===== src/rtl/shift_seq_arbiter_if.sv =====
// Request/grant/result bundle for shift_seq_arbiter.
// Optional macro: SHIFT_SEQ_ABORT_EN adds Abort/Aborted.
interface shift_seq_arbiter_if #(
   parameter int STEP_W = 4
);
   logic              Req0;
   logic              Req1;
   logic [2:0]        Seed0;
   logic [2:0]        Seed1;
   logic              A0;
   logic              A1;
   logic [STEP_W-1:0] Steps0;
   logic [STEP_W-1:0] Steps1;
   logic              Gnt0;
   logic              Gnt1;
   logic              Busy;
   logic              Done;
   logic              DoneId;
   logic [2:0]        Result;
   logic [STEP_W-1:0] ZCount;
`ifdef SHIFT_SEQ_ABORT_EN
   logic              Abort;
   logic              Aborted;

   modport slave (
      input  Req0, Req1, Seed0, Seed1,
      input  A0, A1, Steps0, Steps1, Abort,
      output Gnt0, Gnt1, Busy, Done,
      output DoneId, Result, ZCount, Aborted
   );
   modport master (
      output Req0, Req1, Seed0, Seed1,
      output A0, A1, Steps0, Steps1, Abort,
      input  Gnt0, Gnt1, Busy, Done,
      input  DoneId, Result, ZCount, Aborted
   );
`else
   modport slave (
      input  Req0, Req1, Seed0, Seed1,
      input  A0, A1, Steps0, Steps1,
      output Gnt0, Gnt1, Busy, Done,
      output DoneId, Result, ZCount
   );
   modport master (
      output Req0, Req1, Seed0, Seed1,
      output A0, A1, Steps0, Steps1,
      input  Gnt0, Gnt1, Busy, Done,
      input  DoneId, Result, ZCount
   );
`endif
endinterface


===== src/rtl/shift_seq_arbiter.sv =====
// Two-requester round-robin arbiter around a 3-bit shift-sequence datapath.
// Optional macro: SHIFT_SEQ_ABORT_EN enables mid-job Abort.
module shift_seq_arbiter #(
   parameter int STEP_W = 4
) (
   input  logic         Clk,
   input  logic         Rst_n,
   shift_seq_arbiter_if.slave bus
);

   typedef enum logic [1:0] {
      S_IDLE,
      S_RUN,
      S_DONE
   } state_t;

   state_t            state_q, state_d;
   logic [2:0]        q_q, q_d;
   logic              a_q, a_d;
   logic [STEP_W-1:0] cnt_q, cnt_d;
   logic [STEP_W-1:0] zcnt_q, zcnt_d;
   logic              gnt0_q, gnt0_d;
   logic              gnt1_q, gnt1_d;
   logic              id_q, id_d;
   logic              last_q, last_d;
   logic              abt_q, abt_d;

   logic              z;
   logic              win1;
   logic [STEP_W-1:0] steps_w;

   assign z = ~(q_q[2] | q_q[1])
            ^ (q_q[1] ^ q_q[0]);

   // On a tie the requester not served last wins
   assign win1 = bus.Req1
               & (~bus.Req0 | ~last_q);

   assign steps_w = win1 ? bus.Steps1
                         : bus.Steps0;

   always_ff @(posedge Clk or negedge Rst_n) begin
      if (!Rst_n) begin
         state_q <= S_IDLE;
         q_q     <= 3'b000;
         a_q     <= 1'b0;
         cnt_q   <= '0;
         zcnt_q  <= '0;
         gnt0_q  <= 1'b0;
         gnt1_q  <= 1'b0;
         id_q    <= 1'b0;
         last_q  <= 1'b1;
         abt_q   <= 1'b0;
      end else begin
         state_q <= state_d;
         q_q     <= q_d;
         a_q     <= a_d;
         cnt_q   <= cnt_d;
         zcnt_q  <= zcnt_d;
         gnt0_q  <= gnt0_d;
         gnt1_q  <= gnt1_d;
         id_q    <= id_d;
         last_q  <= last_d;
         abt_q   <= abt_d;
      end
   end

   always_comb begin
      state_d = state_q;
      q_d     = q_q;
      a_d     = a_q;
      cnt_d   = cnt_q;
      zcnt_d  = zcnt_q;
      gnt0_d  = gnt0_q;
      gnt1_d  = gnt1_q;
      id_d    = id_q;
      last_d  = last_q;
      abt_d   = abt_q;
      unique case (state_q)
         S_IDLE: begin
            if (bus.Req0 | bus.Req1) begin
               q_d     = win1 ? bus.Seed1 : bus.Seed0;
               a_d     = win1 ? bus.A1 : bus.A0;
               cnt_d   = steps_w;
               zcnt_d  = '0;
               gnt0_d  = ~win1;
               gnt1_d  = win1;
               id_d    = win1;
               last_d  = win1;
               abt_d   = 1'b0;
               state_d = (steps_w != '0) ? S_RUN
                                         : S_DONE;
            end
         end
         S_RUN: begin
`ifdef SHIFT_SEQ_ABORT_EN
            if (bus.Abort) begin
               state_d = S_DONE;
               abt_d   = 1'b1;
            end else begin
`else
            begin
`endif
               q_d    = {a_q & z, q_q[2], q_q[1]};
               zcnt_d = zcnt_q
                      + {{(STEP_W-1){1'b0}}, z};
               cnt_d  = cnt_q - 1'b1;
               if (cnt_q == {{(STEP_W-1){1'b0}}, 1'b1})
                  state_d = S_DONE;
            end
         end
         S_DONE: begin
            state_d = S_IDLE;
            gnt0_d  = 1'b0;
            gnt1_d  = 1'b0;
         end
         default: begin
            state_d = S_IDLE;
         end
      endcase
   end

   assign bus.Gnt0   = gnt0_q;
   assign bus.Gnt1   = gnt1_q;
   assign bus.Busy   = (state_q == S_RUN)
                     | (state_q == S_DONE);
   assign bus.Done   = (state_q == S_DONE);
   assign bus.DoneId = id_q;
   assign bus.Result = q_q;
   assign bus.ZCount = zcnt_q;
`ifdef SHIFT_SEQ_ABORT_EN
   assign bus.Aborted = abt_q
                      & (state_q == S_DONE);
`endif

endmodule


===== src/flat_wrapper.sv =====
// flat-port wrapper written by rule: the top's interface ports become plain ports
module shift_seq_arbiter_flat 
#(
   parameter int STEP_W = 4
)
  (Clk, Rst_n, bus_Req0, bus_Req1, bus_Seed0, bus_Seed1, bus_A0, bus_A1, bus_Steps0, bus_Steps1, bus_Gnt0, bus_Gnt1, bus_Busy, bus_Done, bus_DoneId, bus_Result, bus_ZCount);
  shift_seq_arbiter_if #(.STEP_W(STEP_W)) bus_i ();
  input  logic Clk;
  input  logic Rst_n;
  input wire logic [$bits(bus_i.Req0)-1:0] bus_Req0;
  input wire logic [$bits(bus_i.Req1)-1:0] bus_Req1;
  input wire logic [$bits(bus_i.Seed0)-1:0] bus_Seed0;
  input wire logic [$bits(bus_i.Seed1)-1:0] bus_Seed1;
  input wire logic [$bits(bus_i.A0)-1:0] bus_A0;
  input wire logic [$bits(bus_i.A1)-1:0] bus_A1;
  input wire logic [$bits(bus_i.Steps0)-1:0] bus_Steps0;
  input wire logic [$bits(bus_i.Steps1)-1:0] bus_Steps1;
  output wire logic [$bits(bus_i.Gnt0)-1:0] bus_Gnt0;
  output wire logic [$bits(bus_i.Gnt1)-1:0] bus_Gnt1;
  output wire logic [$bits(bus_i.Busy)-1:0] bus_Busy;
  output wire logic [$bits(bus_i.Done)-1:0] bus_Done;
  output wire logic [$bits(bus_i.DoneId)-1:0] bus_DoneId;
  output wire logic [$bits(bus_i.Result)-1:0] bus_Result;
  output wire logic [$bits(bus_i.ZCount)-1:0] bus_ZCount;
  assign bus_i.Req0 = bus_Req0;
  assign bus_i.Req1 = bus_Req1;
  assign bus_i.Seed0 = bus_Seed0;
  assign bus_i.Seed1 = bus_Seed1;
  assign bus_i.A0 = bus_A0;
  assign bus_i.A1 = bus_A1;
  assign bus_i.Steps0 = bus_Steps0;
  assign bus_i.Steps1 = bus_Steps1;
  assign bus_Gnt0 = bus_i.Gnt0;
  assign bus_Gnt1 = bus_i.Gnt1;
  assign bus_Busy = bus_i.Busy;
  assign bus_Done = bus_i.Done;
  assign bus_DoneId = bus_i.DoneId;
  assign bus_Result = bus_i.Result;
  assign bus_ZCount = bus_i.ZCount;
  shift_seq_arbiter #(.STEP_W(STEP_W)) u_core (.Clk(Clk), .Rst_n(Rst_n), .bus(bus_i));
endmodule

===== config.mk =====
export PLATFORM = asap7
export DESIGN_NAME = shift_seq_arbiter_flat
export DESIGN_NICKNAME = d
export VERILOG_FILES = /design/src/rtl/shift_seq_arbiter_if.sv /design/src/rtl/shift_seq_arbiter.sv /design/src/flat_wrapper.sv
export SDC_FILE = /design/constraint.sdc
export NUM_CORES = 1
export LEC_CHECK = 0
export BUFFER_PORTS_ARGS = -buffer_cell BUFx3_ASAP7_75t_R
export CORE_UTILIZATION = 48
export CORNER = BC
export CTS_CLUSTER_DIAMETER = 10
export DETAILED_ROUTE_END_ITERATION = 12
export GPL_TIMING_DRIVEN = 1
export PLACE_DENSITY = 0.75
export RECOVER_POWER = 50
export SLEW_MARGIN = 5
export SYNTH_ARGS = -nofsm -noshare
export SYNTH_HDL_FRONTEND = slang
export SYNTH_SLANG_ARGS = --single-unit

===== constraint.sdc =====
# times in ps, capacitances in fF
create_clock -name Clk -period 152 [get_ports Clk]
set_clock_uncertainty 10 [all_clocks]
set_input_delay 38 -clock Clk [delete_from_list [all_inputs] [get_ports Clk]]
set_output_delay 38 -clock Clk [all_outputs]
set_load 3 [all_outputs]

# Word-level counts from Yosys, hierarchy flattened
# Cells that the tools add are included.
[totals]
ff_bits = 18
input_bits = 20
word_cells = 53
[op_classes]
n_addsub = 2
eq_ne = 5
mux = 17
bitwise = 12
n_reduce_logical = 8
[ops]
columns = ["op", "n"]
rows = [
  ["$pmux 4 s2", 2],
  ["$mux 4", 3],
  ["$reduce_and 2->1", 4],
  ["$mux 2", 3],
  ["$mux 3", 2],
  ["$pmux 3 s2", 1],
  ["$add 4x1->4", 1],
  ["$eq 4x1->1 const B", 1],
  ["$ne 2x1->1 const B", 2],
  ["$not 1->1", 4],
  ["$or 1x1->1", 4],
  ["$pmux 1 s2", 2],
  ["$pmux 2 s2", 1],
  ["$reduce_bool 2->1", 2],
  ["$reduce_bool 4->1", 1],
  ["$sub 4x1->4 const B", 1],
  ["$mux 1", 3],
  ["$and 1x1->1", 2],
  ["$eq 2x1->1 const B", 1],
  ["$eq 2x2->1 const B", 1],
  ["$logic_not 2->1", 1],
  ["$xor 1x1->1", 2],
]

# Longest topological paths before layout
# Gate-level depths: netlist of run 1.
[logic_depth]
ltp_word = 8
depth_mapped = 6
depth_no_buf = 5

# Worst setup path after synthesis of run 1
# OpenSTA, ideal clock, no wires.
[synth_path]
path_type = "register -> register"
from = "register u_core.state_q[1]"
to = "register u_core.zcnt_q[2] (netlist: u_core.bus.ZCount[2])"
setup_time_ps = 14.7
arrival_ps = 149.7
t_required_ps = 127.3
setup_slack_ps = -22.4
stages_incl_launch_ff = 6
n_path_buf = 0
period_less_slack_ps = 174.4
path_cell_list = "DFFASRHQNx1 -> INVx1 -> OR4x1 -> AO21x2 -> XNOR2x2 -> AND2x2"
[synth_between]
elab_chain_cells = 3
elab_cells_between_ends = 6
[synth_lines]
columns = ["item", "line", "text"]
rows = [
  ["from (decl)", "shift_seq_arbiter.sv:17", "state_t state_q, state_d;"],
  ["from (signal assigned)", "shift_seq_arbiter.sv:55", "state_q <= state_d;"],
  ["$eq 2x1->1 or $logic_not 2->1 (tied branches)", "shift_seq_arbiter.sv:79", "unique case (state_q)"],
  ["$reduce_bool 2->1 (no source line) or $ne 2x1->1 (tied branches)", "n/a", ""],
  ["$reduce_and 2->1 (no source line)", "n/a", ""],
  ["to (signal assigned)", "shift_seq_arbiter.sv:59", "zcnt_q <= zcnt_d;"],
  ["to (decl)", "shift_seq_arbiter.sv:21", "logic [STEP_W-1:0] zcnt_q, zcnt_d;"],
]
# Several ways; a longest one is shown, not always the timed one.
# A chain may end at the register's enable or synchronous reset.

# Worst setup path after layout of run 1
[layout_path]
from = "register u_core.state_q[0]"
to = "output port bus_Busy"
[layout_between]
elab_chain_cells = 2
elab_cells_between_ends = 3
[layout_lines]
columns = ["item", "line", "text"]
rows = [
  ["$eq 2x1->1 or $eq 2x2->1 (tied branches)", "shift_seq_arbiter.sv:125, shift_seq_arbiter.sv:126", ""],
  ["$or 1x1->1 (*)", "shift_seq_arbiter.sv:126", "| (state_q == S_DONE);"],
  ["to (decl)", "flat_wrapper.sv:20", "output wire logic [$bits(bus_i.Busy)-1:0] bus_Busy;"],
]
# Every way passes the cells marked *; elsewhere a longest branch is shown, timed or not.

==> flow_metrics.tcl, run 1 <==
set metrics [dict create \
    synth.largest_area_cell "DFFASRHQNx1" \
    tightestPinTransition_ps 60.0 \
    worstPathArrival_ps 149 \
    timing.slew.headroom_pct 81.3 \
    gp_congestion 0.524 \
    cts_htree_levels 1 \
    setup_viol 28 \
    ys_seq_area_share_pct 42.3 \
    clkPwrFrac_pct 7.5 \
    cap_violations 0 \
    ff2ff_path_depth 6 \
    crit_path_top_delay_cell "DFFASRHQNx1" \
    synth_top_flop_cell "DFFASRHQNx1" \
    violations "negative setup slack" \
    final_util_pct 78.8 \
    viasPerCell 5.90 \
    path_max_fanout 3 \
    ir_worst_vdd_mv 36.3 \
    grtUsagem2_pct 16.4 \
    yosysMostFrequentCell "DFFASRHQNx1" \
    syn-cell-area_um2 16.1 \
    total_power_mw 1.53 \
    cp-end-kind "primary output" \
    period_share_pct 130 \
    ys_types 29 \
    path_class "reg -> out" \
    tns_ps -436 \
    grt_max_degree 19 \
    power.density_nw_per_um2 59800 \
    io_pins 32 \
    drcViolationCount 0 \
    num_antenna_cells 0 \
    synth-seq-cells 18 \
    r2r_start "u_core.state_q[0]" \
    fmax_mhz 5080 \
    final-max-slew-violation-count 0 \
    core_um2 32.5 \
    dieArea_um2 60.8 \
    cts-root-buf "BUFx2" \
    synth_top_area_share_pct 42.3 \
    grt_pass1_vias 1523 \
    crit_path_end "bus_Busy" \
    p_leak_nw 14.5 \
    dieWidth_um 7.80 \
    grt_pass1_wl_um 640 \
    vias 1486 \
    start_util_pct 49.7 \
    critical_path.cell_chain "BUFx3 > AND2x4 > OR2x2 > BUFx6f" \
    grt_overflow 0 \
    cts_buffers 3 \
    async_reset_ff_share_pct 100 \
    crit_path_start_kind "flop" \
    fin_nets 231 \
    hp-class "in -> async" \
    synth_area_leaders "DFFASRHQNx1, AO21x1, OA21x2" \
    drt_iter0_drc 40 \
    rsz0062_at_grt "true" \
    timing.hold.ws_ps 7.56 \
    cp.required_ps 104 \
    firstDrtPassIters 2 \
    r2r-end "u_core.bus.ZCount[2]" \
    synth_commonest_cells "DFFASRHQNx1, INVx1, AO21x1" \
    p_sw_uw 567 \
    die_h_um 7.80 \
    seq_power_share_pct 23.3 \
    hpwlAfterDp_um 287 \
    cellInternalPower_uw 962 \
    rrSetupSlack_ps -32 \
    clockBufferDepth 2 \
    clk_latency_ps 34 \
    drive_gt1_share_pct 56.7 \
    grt_usage_pct 8.26 \
    cts_tree "done" \
    fin_ws_ps -44.9 \
    use_m4_pct 2.66 \
    cts_sinks 18 \
    hold_viol 0 \
    wl_per_cell_um 1.53 \
    power_frac_comb_pct 69.2 \
    period_minus_slack_ps 197 \
    grt_busiest_layer "M3" \
    syn_area_per_cell_um2 0.136 \
    crit_path_start "u_core.state_q[0]" \
    rows 21 \
    synth_cells 119 \
    routed_wl_um 386 \
    ant_nets 0 \
    m3_usage_pct 18.5 \
    area_growth_pct 58.4 \
    swShare_pct 37.1 \
    cpPeakStageDelay_ps 52 \
    status "finished with violations" \
    port_buffers 31 \
    pre_cts_ws_ps -23.4 \
    clk_pin_slew_ps 25 \
    ys_warn_count 1 \
]
[sequential cells by signal, summed over array words and instances, names as in the netlist]
| name | flops |
|---|---|
| u_core.bus.Gnt0 | 1 |
| u_core.a_q | 1 |
| u_core.state_q | 2 |
| u_core.bus.DoneId | 1 |
| u_core.bus.ZCount | 4 |
| u_core.cnt_q | 4 |
| u_core.bus.Gnt1 | 1 |
| u_core.last_q | 1 |
| u_core.bus.Result | 3 |
[kinds of logic after synthesis]
kind of cell              share of synthesized area (%)
AOI/OAI and AO/OA                                  28.8
DFF                                                42.3
other                                             0.271
and+or+nand+nor                                    20.0
xor gates and xnor gates                          0.994
buffers and inverters                              7.68
[metrics by stage]
stage,instances,instance area (um2)
floorplan,136,16.9
global placement,230,22.6
detailed placement,230,22.6
CTS,247,25.0
global route,252,25.6
finish,252,25.6
[worst max-delay path: cells and delay by family (launching register included)]
| kind | cells | cell delay (ps) |
|---|---|---|
| buf+inv | 2 | 32 |
| simple gates | 2 | 30 |
| flops | 1 | 52 |
[layout make-up]
cell class / instances / area (um2)
multi-input combinational: 79 / 8.40
timing repair buffer: 72 / 6.97
fill: 144 / 6.90
sequential: 18 / 6.82
tap: 42 / 1.22
inverter: 19 / 0.962
tie: 18 / 0.787
clock buffer: 4 / 0.394
[layout by cell type, fill, tap and decap left out, drive strengths merged]
cell	count
AND2	9
AND3	5
AND4	1
AO21	13
AO22	3
AO221	2
AO32	3
AOI21	5
AOI211	2
BUF	76
DFFASRHQN	18
INV	19
NAND2	5
NOR2	3
OA21	9
OA211	5
OAI21	1
OR2	4
OR3	4
OR4	3
OR5	1
TIEHI	18
XNOR2	1
[worst min path at each step]
stage / endpoint / slack [ps]
2_1_floorplan: u_core.last_q / 2
3_3_place_gp: u_core.bus.ZCount[3] / 32
3_5_place_dp: u_core.bus.ZCount[3] / 32
4_1_cts: u_core.bus.ZCount[3] / 5
5_1_grt: u_core.bus.ZCount[2] / 9
6_report: u_core.bus.ZCount[3] / 8
[layer usage]
metal | routed length, um | vias to the layer above
M7 | 0 | -
M6 | 0 | 0
M5 | 17 | 0
M4 | 44 | 21
M3 | 203 | 99
M2 | 121 | 785
M1 | - | 581
[power by group through the flow]
stage / Sequential [mW] / Clock [mW] / Combinational (mW)
finish: 0.356 / 0.115 / 1.06
global route: 0.360 / 0.120 / 1.09
CTS: 0.355 / 0.115 / 1.01
detailed placement: 0.361 / 0 / 0.847
global placement: 0.359 / 0 / 0.838
floorplan: 0.364 / 0 / 0.540
[repair_timing]
item / 4_1_cts / 5_1_grt
hold buffers: 1 / 0
setup endpoints to repair: 26 / 29
gates resized for setup: 25 / 6
pin swaps: 12 / 6
cloned: 1 / 0
setup buffers: 11 / 5
hold endpoints to repair: 18 / 0
Note: power is estimated with default switching activity, not from simulation.
==> inputs of run 2 (changes only) <==
Settings changed: CORE_MARGIN set to 2, CORE_UTILIZATION 48 to 24, PLACE_DENSITY 0.75 to 0.43.
==> flow_metrics.tcl, run 2 (synthesis results as in run 1) <==
set metrics [dict create \
    cts-root-buf "BUFx2" \
    start_util_pct 25.4 \
    final_util_pct 41.1 \
    status "finished with violations" \
    cp.required_ps 167 \
    drive_gt1_share_pct 57.1 \
    path_max_fanout 3 \
    clk_latency_ps 34 \
    path_class "reg -> reg" \
    viasPerCell 5.43 \
    routed_wl_um 458 \
    dieWidth_um 12.2 \
    ir_worst_vdd_mv 9.28 \
    layout_common_cells "BUFx3, DFFASRHQNx1, TIEHIx1, BUFx6f, INVx1" \
    pre_cts_ws_ps -22.7 \
    hpwlAfterDp_um 359 \
    finalNonFillerCells 270 \
    drcViolationCount 0 \
    grt_overflow 0 \
    period_minus_slack_ps 199 \
    worstPathArrival_ps 215 \
    grt_pass1_wl_um 730 \
    cts_sinks 18 \
    hp-class "in -> async" \
    area_growth_pct 61.3 \
    fmax_mhz 5010 \
    power.density_nw_per_um2 59200 \
    clockBufferDepth 2 \
    rows 29 \
    cts_tree "done" \
    fin_nets 233 \
    wl_per_cell_um 1.70 \
    p_leak_nw 14.5 \
    io_pins 32 \
    period_share_pct 131 \
    cts_buffers 3 \
    placed_cells 245 \
    grt_usage_pct 3.78 \
    final-max-slew-violation-count 0 \
    timing.slew.headroom_pct 80.0 \
    firstDrtPassIters 2 \
    crit_path_start_kind "flop" \
    wl_m4_um 31 \
    vias 1465 \
    setup_viol 27 \
    grt_pass1_vias 1423 \
    rsz0062_at_grt "true" \
    violations "negative setup slack" \
    fin_ws_ps -47.4 \
    core_um2 63.4 \
    cp-end-kind "flop" \
    clk_pin_slew_ps 25 \
    cap_violations 0 \
    dieArea_um2 149 \
    dr_wl_m3_um 215 \
    tightestPinTransition_ps 64.0 \
    m2_length_um 189 \
    grt_max_degree 19 \
    ant_nets 0 \
    num_antenna_cells 0 \
    drt_iter0_drc 54 \
    gp_congestion 0.520 \
    hold_viol 0 \
    port_buffers 31 \
    cts_htree_levels 1 \
    die_h_um 12.2 \
    final_common_cell "BUFx3" \
]
run 2: changes by cell type in the layout (fill, tap and decap cells not counted), sizes merged:
| cell | delta |
|---|---|
| BUF | +2 |
run 2: timing repair:
action	in CTS	in global routing
setup endpoints to repair	28	28
cloned	1	0
gates resized for setup	20	4
setup buffers	13	6
pin swaps	11	2
endpoints found under the hold margin	18	0
hold buffers	1	0
run 2: worst paths after layout:
kind                       cells after the start              endpoint                  from  slack [ps]
min                                            2       u_core.cnt_q[2]                 Rst_n          10
min in group Clk                               3            u_core.a_q                bus_A1          13
max                                            7  u_core.bus.ZCount[2]     u_core.state_q[0]         -47
max reg2reg                                    7  u_core.bus.ZCount[2]     u_core.state_q[0]         -47
min reg2reg                                    1  u_core.bus.ZCount[3]  u_core.bus.ZCount[3]          40
max in group asynchronous                      2         u_core.last_q                 Rst_n          89
run 2: through the flow:
stage	TNS [ps]	total power [mW]	hold WS [ps]	cell area, um2
2_1_floorplan	-115	0.904	2.21	16.9
4_1_cts	-434	1.49	4.80	25.4
3_3_place_gp	-270	1.22	31.6	23.0
3_5_place_dp	-280	1.22	31.7	23.0
5_1_grt	-611	1.61	10.1	26.0
6_report	-460	1.54	9.68	26.0
run 2: power by group:
part | total [mW] | internal (mW) | switching (mW)
clock network | 0.117 | 0.0564 | 0.0610
logic | 1.07 | 0.627 | 0.446
registers | 0.351 | 0.291 | 0.0601
total | 1.54 | 0.975 | 0.567
run 2: worst max-delay path: stages (launching register included):
cell	delay [ps]
DFFASRHQNx1	53
BUFx3	20
BUFx3	13
BUFx6f	11
OR4x1	24
AO21x2	22
XNOR2x2	21
AND2x2	14
run 2: final cells by class:
| type | instances | area, um2 |
|---|---|---|
| inverter | 19 | 0.962 |
| clock buffer | 4 | 0.394 |
| tap | 58 | 1.69 |
| sequential | 18 | 6.82 |
| fill | 343 | 37.4 |
| timing repair buffer | 74 | 7.14 |
| multi-input combinational | 79 | 8.24 |
| tie | 18 | 0.787 |
run 2: routing by layer:
metal  vias to the layer above  share of wire (%)  GRT usage, %
M4                          20                6.8          1.38
M3                          66                 47          7.47
M6                           0                  0             0
M7                           -                  0             0
M1                         585                  -             -
M2                         794                 41          8.19
M5                           0                4.6          1.31
==> inputs of run 3 (changes only) <==
==> constraint.sdc (replaced) <==
# times in ps, capacitances in fF
create_clock -name Clk -period 152 [get_ports Clk]
set_clock_uncertainty 10 [all_clocks]
set_input_delay 0 -clock Clk [delete_from_list [all_inputs] [get_ports Clk]]
set_output_delay 0 -clock Clk [all_outputs]
set_load 3 [all_outputs]
==> flow_metrics.tcl, run 3 (synthesis results as in run 1) <==
set metrics [dict create \
    dr_wl_m3_um 212 \
    path_class "reg -> reg" \
    nFillCells 352 \
    wl_m4_um 26 \
    hold_viol 0 \
    crit_buf_inv 1 \
    final_common_cell "BUFx3" \
    clk_pin_slew_ps 23 \
    num_antenna_cells 0 \
    period_minus_slack_ps 172 \
    grt_usage_pct 3.76 \
    layout_common_cells "BUFx3, BUFx2, DFFASRHQNx1, TIEHIx1, INVx1" \
    drt_iter0_drc 43 \
    tns_ps -235 \
    grt_max_degree 19 \
    seq_power_share_pct 25.2 \
    path_delay_family "compound AO/OA/AOI/OAI gates" \
    cpPeakStageDelay_ps 52 \
    viasPerCell 5.34 \
    cp-end-kind "flop" \
    crit_path_top_delay_cell "DFFASRHQNx1" \
    multi_input_area_um2 8.21 \
    p_sw_uw 537 \
    grt_pass1_wl_um 732 \
    tightestPinTransition_ps 63.3 \
    routed_wl_um 456 \
    rows 29 \
    cts-root-buf "BUFx2" \
    critical_path.cell_chain "INVx2 > OA21x2 > NAND2x2 > OR3x1 > OA211x2" \
    violations "negative setup slack" \
    cts_sinks 18 \
    cts_tree "done" \
    die_h_um 12.2 \
    hpwlAfterDp_um 358 \
    m2_length_um 194 \
    clockBufferDepth 2 \
    cellInternalPower_uw 849 \
    dieArea_um2 149 \
    ir_worst_vdd_mv 8.23 \
    clk_latency_ps 33 \
    pre_cts_ws_ps -20.1 \
    port_buffers 31 \
    p_leak_nw 14.1 \
    wl_per_cell_um 1.60 \
    fin_ws_ps -19.6 \
    gp_congestion 0.512 \
    ant_nets 0 \
    firstDrtPassIters 2 \
    grt_overflow 0 \
    dieWidth_um 12.2 \
    fmax_mhz 5830 \
    crit_path_start_kind "flop" \
    timing.slew.headroom_pct 80.2 \
    swShare_pct 38.7 \
    cts_buffers 3 \
    vias 1522 \
    drcViolationCount 0 \
    seq_area_um2 6.82 \
    final-max-slew-violation-count 0 \
    hp-class "in -> reg" \
    setup_viol 17 \
    worstPathArrival_ps 192 \
    rsz0062_at_grt "true" \
    power_frac_comb_pct 68.8 \
    power.density_nw_per_um2 52700 \
    io_pins 32 \
    total_power_mw 1.39 \
    period_share_pct 113 \
    cts_htree_levels 1 \
    status "finished with violations" \
    grt_pass1_vias 1519 \
    cp.required_ps 173 \
    clkPwrFrac_pct 6.0 \
    fin_nets 249 \
    cap_violations 0 \
    area_growth_pct 62.9 \
    core_um2 63.4 \
    path_max_fanout 7 \
    drive_gt1_share_pct 57.7 \
    start_util_pct 25.4 \
]
==> run 3: changes by cell type in the layout (fill, tap and decap cells not counted) <==
cell	delta
AO21x1	+2
BUFx8	-1
AO21x2	-2
INVx3	-1
INVx1	+3
BUFx2	+29
BUFx3	-5
BUFx6f	-8
INVx2	-2
==> run 3: layer usage <==
metal  share of wire [%]  track usage [%]
M3                    46             7.49
M5                   5.0             1.85
M6                     0                0
M4                   5.7             1.09
M7                     0                0
M2                    43             7.85
==> run 3: path summary, 6_finish.rpt <==
path,slack [ps],end,startpoint,depth (start not counted)
setup / recovery,-20,u_core.cnt_q[1],u_core.state_q[0],5
hold / removal,1,u_core.state_q[1],bus_Steps1[1],5
setup reg to reg,-20,u_core.cnt_q[1],u_core.state_q[0],5
hold reg to reg,39,u_core.bus.DoneId,u_core.bus.DoneId,2
max in group asynchronous,90,u_core.last_q,Rst_n,5
min in group asynchronous,7,u_core.bus.Result[2],Rst_n,5
==> run 3: worst register-to-register path: cells and delay by family (launching register included) <==
| family | cells | stage delay (ps) |
|---|---|---|
| buf+inv | 1 | 14 |
| simple gates | 2 | 38 |
| flops | 1 | 52 |
| compound gates | 2 | 55 |
==> run 3: final cells by class <==
type	instances	area share (%)
Inverter	19	3.44
Multi-Input combinational cell	79	31.2
Tie cell	18	3.00
Tap cell	58	6.43
Timing Repair Buffer	90	29.1
Sequential cell	18	26.0
Clock buffer	3	0.832
==> run 3: power groups by stage <==
stage	sequential, mW	combinational, mW	clock (mW)
CTS	0.349	0.926	0.0856
global placement	0.355	0.877	0
finish	0.349	0.954	0.0830
global route	0.353	0.996	0.0912
detailed placement	0.355	0.880	0
floorplan	0.364	0.540	0
==> run 3: stage by stage <==
step                      cells  util, %  area (um2)  hold WS, ps
after floorplan             136        -        16.9        -35.8
after global placement      246     36.5        23.2        -6.80
after detailed placement    246     36.5        23.2        -6.72
after CTS                   282     40.9        25.9        0.268
after global routing        285     41.4        26.3        0.727
final                       285     41.4        26.3         1.48
==> run 3: timing repair <==
action                                  CTS  global route
hold buffers                             30             0
gates resized for setup                   3             3
pin swaps                                 8             3
cloned                                    1             0
endpoints found under the hold margin    28             0
endpoints found under the setup margin   17            17
setup buffers                             2             3
